## src/rtl/sprite_comm_pkg.sv

```systemverilog
// Shared types and constants for the NIOS PIO to sprite renderer bridge.
//   sig_code_t : software command codes carried on to_hw_sig / to_sw_sig
//   hs_state_t : 4-phase handshake FSM states
//   DROP_MAX   : saturation value of the dropped-update counter
package sprite_comm_pkg;

  typedef enum logic [1:0] {
    SIG_IDLE = 2'd0,
    SIG_X    = 2'd1,
    SIG_Y    = 2'd2,
    SIG_ST   = 2'd3
  } sig_code_t;

  typedef enum logic [0:0] {
    IDLE = 1'b0,
    ACK  = 1'b1
  } hs_state_t;

  localparam logic [7:0] DROP_MAX = 8'd255;

endpackage

```

## src/rtl/sprite_attr_slot.sv

```systemverilog
// One object slot: shadow registers written by the handshake, active registers
// loaded from the shadow on commit.
//   clk, reset        : clock, asynchronous active-high reset
//   x_data, attr_data : write data for this slot (already sliced from the PIO word)
//   wr_x, wr_y, wr_st : shadow field write enables
//   commit            : copy shadow bank into active bank
//   x_out .. type_out : active-bank fields
module sprite_attr_slot
  import sprite_comm_pkg::*;
#(
  parameter int unsigned COORD_W  = 10,
  parameter int unsigned STATE_W  = 3,
  parameter int unsigned TYPE_W   = 3,
  parameter int unsigned SCREEN_H = 480,
  parameter bit          FLIP_Y   = 1'b1
) (
  input  logic                        clk,
  input  logic                        reset,
  input  logic [COORD_W-1:0]          x_data,
  input  logic [STATE_W+TYPE_W-1:0]   attr_data,
  input  logic                        wr_x,
  input  logic                        wr_y,
  input  logic                        wr_st,
  input  logic                        commit,
  output logic [COORD_W-1:0]          x_out,
  output logic [COORD_W-1:0]          y_out,
  output logic [STATE_W-1:0]          state_out,
  output logic [TYPE_W-1:0]           type_out
);

  localparam logic [COORD_W:0] ScreenH = (COORD_W + 1)'(SCREEN_H);

  logic [COORD_W-1:0] x_sh, y_sh;
  logic [STATE_W-1:0] state_sh;
  logic [TYPE_W-1:0]  type_sh;

  logic [COORD_W:0]   y_diff;
  logic [COORD_W-1:0] y_wr;

  // Extra bit catches a negative result (data above screen height) -> clamp to 0.
  always_comb begin
    y_diff = ScreenH - {1'b0, x_data};
    y_wr   = x_data;
    if (FLIP_Y) begin
      y_wr = y_diff[COORD_W] ? '0 : y_diff[COORD_W-1:0];
    end
  end

  always_ff @(posedge clk or posedge reset) begin
    if (reset) begin
      x_sh     <= '0;
      y_sh     <= '0;
      state_sh <= '0;
      type_sh  <= '0;
    end else begin
      if (wr_x) x_sh <= x_data;
      if (wr_y) y_sh <= y_wr;
      if (wr_st) begin
        state_sh <= attr_data[STATE_W-1:0];
        type_sh  <= attr_data[STATE_W+TYPE_W-1:STATE_W];
      end
    end
  end

  // Commit samples the pre-edge shadow, so a same-cycle write lands next frame.
  always_ff @(posedge clk or posedge reset) begin
    if (reset) begin
      x_out     <= '0;
      y_out     <= '0;
      state_out <= '0;
      type_out  <= '0;
    end else if (commit) begin
      x_out     <= x_sh;
      y_out     <= y_sh;
      state_out <= state_sh;
      type_out  <= type_sh;
    end
  end

endmodule

```

## src/rtl/sprite_attr_sync.sv

```systemverilog
// Bridge between NIOS PIO ports and the sprite renderer. Software writes
// X / Y / state+type into a shadow bank over a 4-phase handshake; the shadow
// bank is committed to the active bank on frame_start when an update is pending.
//   clk, reset   : clock, asynchronous active-high reset
//   to_hw_data   : per-slot 32-bit words from software
//   to_hw_sig    : command (0 idle, 1 X, 2 Y, 3 state/type + commit request)
//   to_sw_sig    : acknowledge, echoes command while acking
//   frame_start  : vertical-blank pulse
//   x_out .. type_out : active-bank attributes, slot i at [W*i +: W]
//   frame_valid  : set by the first commit
//   proto_err    : sticky, code changed without returning to idle
//   drop_count   : saturating count of pending sets overwritten before commit
module sprite_attr_sync
  import sprite_comm_pkg::*;
#(
  parameter int unsigned NUM_OBJ  = 16,
  parameter int unsigned COORD_W  = 10,
  parameter int unsigned STATE_W  = 3,
  parameter int unsigned TYPE_W   = 3,
  parameter int unsigned SCREEN_H = 480
) (
  input  logic                         clk,
  input  logic                         reset,
  input  logic [NUM_OBJ*32-1:0]        to_hw_data,
  input  logic [1:0]                   to_hw_sig,
  output logic [1:0]                   to_sw_sig,
  input  logic                         frame_start,
  output logic [NUM_OBJ*COORD_W-1:0]   x_out,
  output logic [NUM_OBJ*COORD_W-1:0]   y_out,
  output logic [NUM_OBJ*STATE_W-1:0]   state_out,
  output logic [NUM_OBJ*TYPE_W-1:0]    type_out,
  output logic                         frame_valid,
  output logic                         proto_err,
  output logic [7:0]                   drop_count
);

  sig_code_t             sig_q;
  logic [NUM_OBJ*32-1:0] data_q;

  hs_state_t  state_q, state_d;
  logic [1:0] ack_q, ack_d;
  logic       err_set;
  logic       wr_x, wr_y, wr_st;

  logic       pending_q, pending_d;
  logic [7:0] drop_q, drop_d;
  logic       fvalid_q;
  logic       perr_q;
  logic       commit;

  // Only the low field bits of each word are consumed.
  logic unused_data;
  assign unused_data = ^data_q;

  always_ff @(posedge clk or posedge reset) begin
    if (reset) begin
      sig_q  <= SIG_IDLE;
      data_q <= '0;
    end else begin
      sig_q  <= sig_code_t'(to_hw_sig);
      data_q <= to_hw_data;
    end
  end

  always_comb begin
    state_d = state_q;
    ack_d   = ack_q;
    err_set = 1'b0;
    wr_x    = 1'b0;
    wr_y    = 1'b0;
    wr_st   = 1'b0;
    unique case (state_q)
      IDLE: begin
        if (sig_q != SIG_IDLE) begin
          wr_x    = (sig_q == SIG_X);
          wr_y    = (sig_q == SIG_Y);
          wr_st   = (sig_q == SIG_ST);
          ack_d   = sig_q;
          state_d = ACK;
        end
      end
      ACK: begin
        if (sig_q == SIG_IDLE) begin
          ack_d   = 2'd0;
          state_d = IDLE;
        end else if (sig_q != ack_q) begin
          err_set = 1'b1;
        end
      end
      default: state_d = IDLE;
    endcase
  end

  // A code-3 write coinciding with a commit re-arms pending without counting a
  // drop: the previous set was just committed, not overwritten.
  always_comb begin
    commit    = frame_start && pending_q;
    pending_d = pending_q;
    drop_d    = drop_q;
    if (commit) pending_d = 1'b0;
    if (wr_st) begin
      pending_d = 1'b1;
      if (pending_q && !commit && drop_q != DROP_MAX) drop_d = drop_q + 8'd1;
    end
  end

  always_ff @(posedge clk or posedge reset) begin
    if (reset) begin
      state_q   <= IDLE;
      ack_q     <= 2'd0;
      pending_q <= 1'b0;
      drop_q    <= 8'd0;
      fvalid_q  <= 1'b0;
      perr_q    <= 1'b0;
    end else begin
      state_q   <= state_d;
      ack_q     <= ack_d;
      pending_q <= pending_d;
      drop_q    <= drop_d;
      if (commit)  fvalid_q <= 1'b1;
      if (err_set) perr_q   <= 1'b1;
    end
  end

  assign to_sw_sig   = ack_q;
  assign frame_valid = fvalid_q;
  assign proto_err   = perr_q;
  assign drop_count  = drop_q;

  for (genvar i = 0; i < NUM_OBJ; i++) begin : g_slot
    sprite_attr_slot #(
      .COORD_W  (COORD_W),
      .STATE_W  (STATE_W),
      .TYPE_W   (TYPE_W),
      .SCREEN_H (SCREEN_H),
      .FLIP_Y   (i != 0)  // slot 0 is the player cursor, kept unflipped
    ) u_slot (
      .clk       (clk),
      .reset     (reset),
      .x_data    (data_q[32*i +: COORD_W]),
      .attr_data (data_q[32*i +: STATE_W+TYPE_W]),
      .wr_x      (wr_x),
      .wr_y      (wr_y),
      .wr_st     (wr_st),
      .commit    (commit),
      .x_out     (x_out[COORD_W*i +: COORD_W]),
      .y_out     (y_out[COORD_W*i +: COORD_W]),
      .state_out (state_out[STATE_W*i +: STATE_W]),
      .type_out  (type_out[TYPE_W*i +: TYPE_W])
    );
  end

endmodule

```

## config.mk

```make
export PLATFORM = asap7
export DESIGN_NAME = sprite_attr_sync
export DESIGN_NICKNAME = d
export VERILOG_FILES = /design/src/rtl/sprite_comm_pkg.sv /design/src/rtl/sprite_attr_slot.sv /design/src/rtl/sprite_attr_sync.sv
export SDC_FILE = /design/constraint.sdc
export NUM_CORES = 2
export LEC_CHECK = 0
export ABC_AREA = 1
export BUFFER_PORTS_ARGS = -buffer_cell BUFx2_ASAP7_75t_R
export CORE_MARGIN = 1.5
export CORE_UTILIZATION = 43
export CORNER = BC
export DETAILED_ROUTE_END_ITERATION = 6
export PLACE_DENSITY = 0.68
export REMOVE_ABC_BUFFERS = 1
export SETUP_SLACK_MARGIN = 20.0
export SYNTH_ARGS = -nofsm -noshare
export SYNTH_HDL_FRONTEND = slang
export SYNTH_HIERARCHICAL = 1
export SYNTH_MINIMUM_KEEP_SIZE = 0
export SYNTH_SLANG_ARGS = --single-unit
```

## constraint.sdc

```tcl
# times in ps, capacitances in fF
create_clock -name clk -period 360 [get_ports clk]
set_input_delay 72 -clock clk [delete_from_list [all_inputs] [get_ports clk]]
set_output_delay 72 -clock clk [all_outputs]
set_load 2 [all_outputs]
```

==> summary.txt <==
Outcome
  • Outcome: completed

Synth
  • Seq/Total Area, Yosys: 59.9%
  • Adder-cell share of the synthesized area: 0%
  • Ys async rst share: 100%
  • Library cells used by synthesis: 34
  • Synth Instances: 3909
  • Primary FF master, synth: DFFASRHQNx1
  • Synth warn: 48
  • Xor/xnor share of the synthesized area: 1.73%
  • Syn_area_per_cell: 0.158 um^2
  • Synth Register Bits: 978
  • Fraction of the mapped netlist area in compound gates: 13.7%
  • Simple-Gate Fraction of Synth Area: 16.9%
  • Largest family of logic cells by synthesized area: simple AND/OR/NAND/NOR gates
  • Mapped cell area: 619 um^2

Critical path
  • Buf/Inv on CP: 3
  • Slowest stage cell, crit path: DFFASRHQNx1
  • Critical Path Start: sig_q[1]
  • Internal reg-to-reg setup slack: 53 ps
  • Worst path required time: 418 ps
  • Crit-path max FO: 19
  • Worst path cell trace: INVx1 > AND3x4 > BUFx6f > INVx5 > OR2x6 > AOI21x1 > OAI21x1 > NAND2x2
  • Family with the most delay on the worst path: buffers and inverters
  • Setup CP Type: reg -> reg
  • R2R Path Start: sig_q[1]
  • Element type at the critical path start: register
  • Worst path depth: 8
  • CP Capture Type: register
  • Critical path arrival: 366 ps
  • Reg2reg path depth: 8
  • Reg2Reg Capture Point: g_slot[2].u_slot/y_sh[6]
  • Crit-path max cell delay: 60 ps
  • Crit path to: g_slot[2].u_slot/y_sh[6]

STA
  • Crit share post-route: 85.4%
  • Pin slew with the least headroom to its limit: 165 ps
  • Min Tclk post-route: 307 ps
  • RSZ-0062 raised after global routing: no
  • Final Hold Fails: 0
  • Min setup slack post-route: 52.5 ps
  • Fin. max-slew vios: 0
  • Max frequency: 3250 MHz
  • Max_slew headroom: 48.6%
  • Final setup fails: 0
  • Clk_skew: 12.7 ps

Final layout
  • Layout Utilization: 53.1%
  • Ant. Diodes: 0
  • Fill cell total of the finished layout: 7064
  • Layout cell share with drive strength beyond 1: 30.5%
  • Area Overhead vs Synth: 22.9%
  • Multi-input gate area: 201 um^2
  • FF/Latch Area: 371 um^2
  • Nets: 6348

Power
  • Total Power: 11100 uW
  • VDD IR max: 9.47 mV
  • Pwr/cell area: 14600 nW/um^2
  • Leakage: 0.349 uW

Die
  • Row count: 140
  • I/O Pins: 945
  • Die Height: 41.0 um
  • Core area: 1430 um^2
  • Die ar.: 1680 um^2
  • Initial Util: 43.2%
  • DIE WIDTH: 41.0 um

Placement
  • HPWL Detailed: 10.1 mm
  • Placer Congestion: 0.559
  • Pre-CTS setup slack: 80.3 ps
  • # port buffers: 577

Clock network
  • Num CTS Buffers: 51
  • TritonCTS clock tree: built
  • PostCTS Resize Cnt: 0
  • CTS Sinks: 978
  • CTS HTree Levels: 2
  • Root buf cell: BUFx8
  • Clk Latency, worst-skew pair: 85 ps
  • Clock transition at path regs: 15 ps
  • CTS max path bufs: 3

Routing
  • Total number of vias: 39500
  • Drt via density: 6.35
  • Wirelength, routed: 13.5 mm
  • DRT iter0 DRCs: 839
  • DR WL/cell: 2.17 um
  • Pre-antenna DRT Iters: 5
  • DRT antenna net count: 0
  • Remaining DRCs: 0

GRT
  • Global Route Usage Sum: 9.52%
  • Vias in the first global route: 35800
  • Largest net degree at the start of global routing: 76
  • GRT Residual Overflow: 0
  • First-pass GRT wire length: 20.4 mm

Run
  • Max Cap Viol: 0

Worst hold path
  • Hold Crit Class: in -> reg
-- what timing repair did --
action | 4_1_cts | 5_1_grt
setup buffers | 0 | 0
hold buffers | 382 | 1
endpoints found under the hold margin | 163 | 1
-- layout make-up --
type,instances,share of cell area [%]
tie cells,993,5.70
clock inverters,18,0.266
repair buffers,1068,10.7
inverters,728,4.38
clock buffers,76,2.54
multi-input cells,2011,26.3
flip-flops and latches,978,48.7
well taps,351,1.34
-- worst min-delay path by stage --
| stage | from | endpoint | cells past startpoint |
|---|---|---|---|
| after floorplan | proto_err | proto_err | 1 |
| after global placement | proto_err | proto_err | 1 |
| after detailed placement | proto_err | proto_err | 1 |
| after CTS | to_hw_data[322] | data_q[322] | 2 |
| after global routing | to_hw_data[297] | data_q[297] | 3 |
| final | to_hw_data[233] | data_q[233] | 3 |
-- flip-flops by register name, summed over array words and instances (netlist names), 2 cells and up --
signal and cells:
g_slot.u_slot/state_out 48, g_slot.u_slot/y_out 145, g_slot.u_slot/state_sh 48, g_slot.u_slot/y_sh 145
data_q 160, to_sw_sig 2, drop_count 8, g_slot.u_slot/type_out 48
sig_q 2, g_slot.u_slot/x_out 160, g_slot.u_slot/x_sh 160, g_slot.u_slot/type_sh 48
-- cells by family after synthesis --
group | Yosys count
other | 32
AND/OR/NAND/NOR | 1087
flip-flops | 978
buffers and inverters | 888
XOR/XNOR | 67
AO/OA/AOI/OAI | 857
-- power by group --
part	switching [uW]	leakage, uW	internal, uW
Combinational	1680	0.216	1450
Sequential	443	0.113	4560
Clock	1440	0.0202	1530
Total	3570	0.349	7530
-- placed cells by master (no fill, tap or decap), types with 16 or more instances in the layout --
cell type      n
OAI21x1      100
INVx5         16
XOR2x2        51
DFFASRHQNx1  978
BUFx16f       48
INVx2         30
NAND2x1      489
OA21x2       330
XNOR2x2       16
AO21x2        60
TIEHIx1      978
INVx1        679
NAND2x2       57
NOR2x1       441
BUFx2        972
BUFx3         69
AND2x2        30
AO21x1       319
AOI21x1       45
BUFx6f        39
-- synthesized netlist by cell type, types with 16 or more instances --
library cell  instances  share of area, %
AO21x2               60              0.99
XNOR2x2              16              0.41
OA21x2              330               5.4
DFFASRHQNx1         978                60
INVx2                30              0.28
AOI21x1              45              0.85
NAND2x2              57               1.3
OAI21x1             100               1.9
XOR2x2               51               1.3
NOR2x1              442               6.2
TIEHIx1              17              0.12
INVx1               680               4.8
BUFx2               139               1.6
AND2x2               31              0.44
NAND2x1             489               6.9
AO21x1              319               4.5
-- metrics by stage --
step,setup TNS (ps),hold slack [ps],cells,cell area [um^2]
after floorplan,-449101,35.9,4710,648
after global placement,0,38.0,5746,712
after detailed placement,0,38.1,5746,712
after CTS,0,0.0395,6222,761
after global routing,0,2.75,6223,761
final,0,11.1,6223,761
-- layer usage --
metal / vias up / wire, um / GRT usage, %
M6: 0 / 0 / 0
M2: 22200 / 5040 / 23.5
M3: 2431 / 6170 / 18.1
M5: 0 / 389 / 1.59
M7: - / 0 / 0
M4: 340 / 1930 / 4.03
M1: 14600 / - / -
-- worst register-to-register path, stage by stage (launching register included) --
cell and delay (ps):
DFFASRHQNx1 60, INVx1 34, AND3x4 35, BUFx6f 44
INVx5 38, OR2x6 23, AOI21x1 23, OAI21x1 18
NAND2x2 9
(Power assumes the default switching activity.)
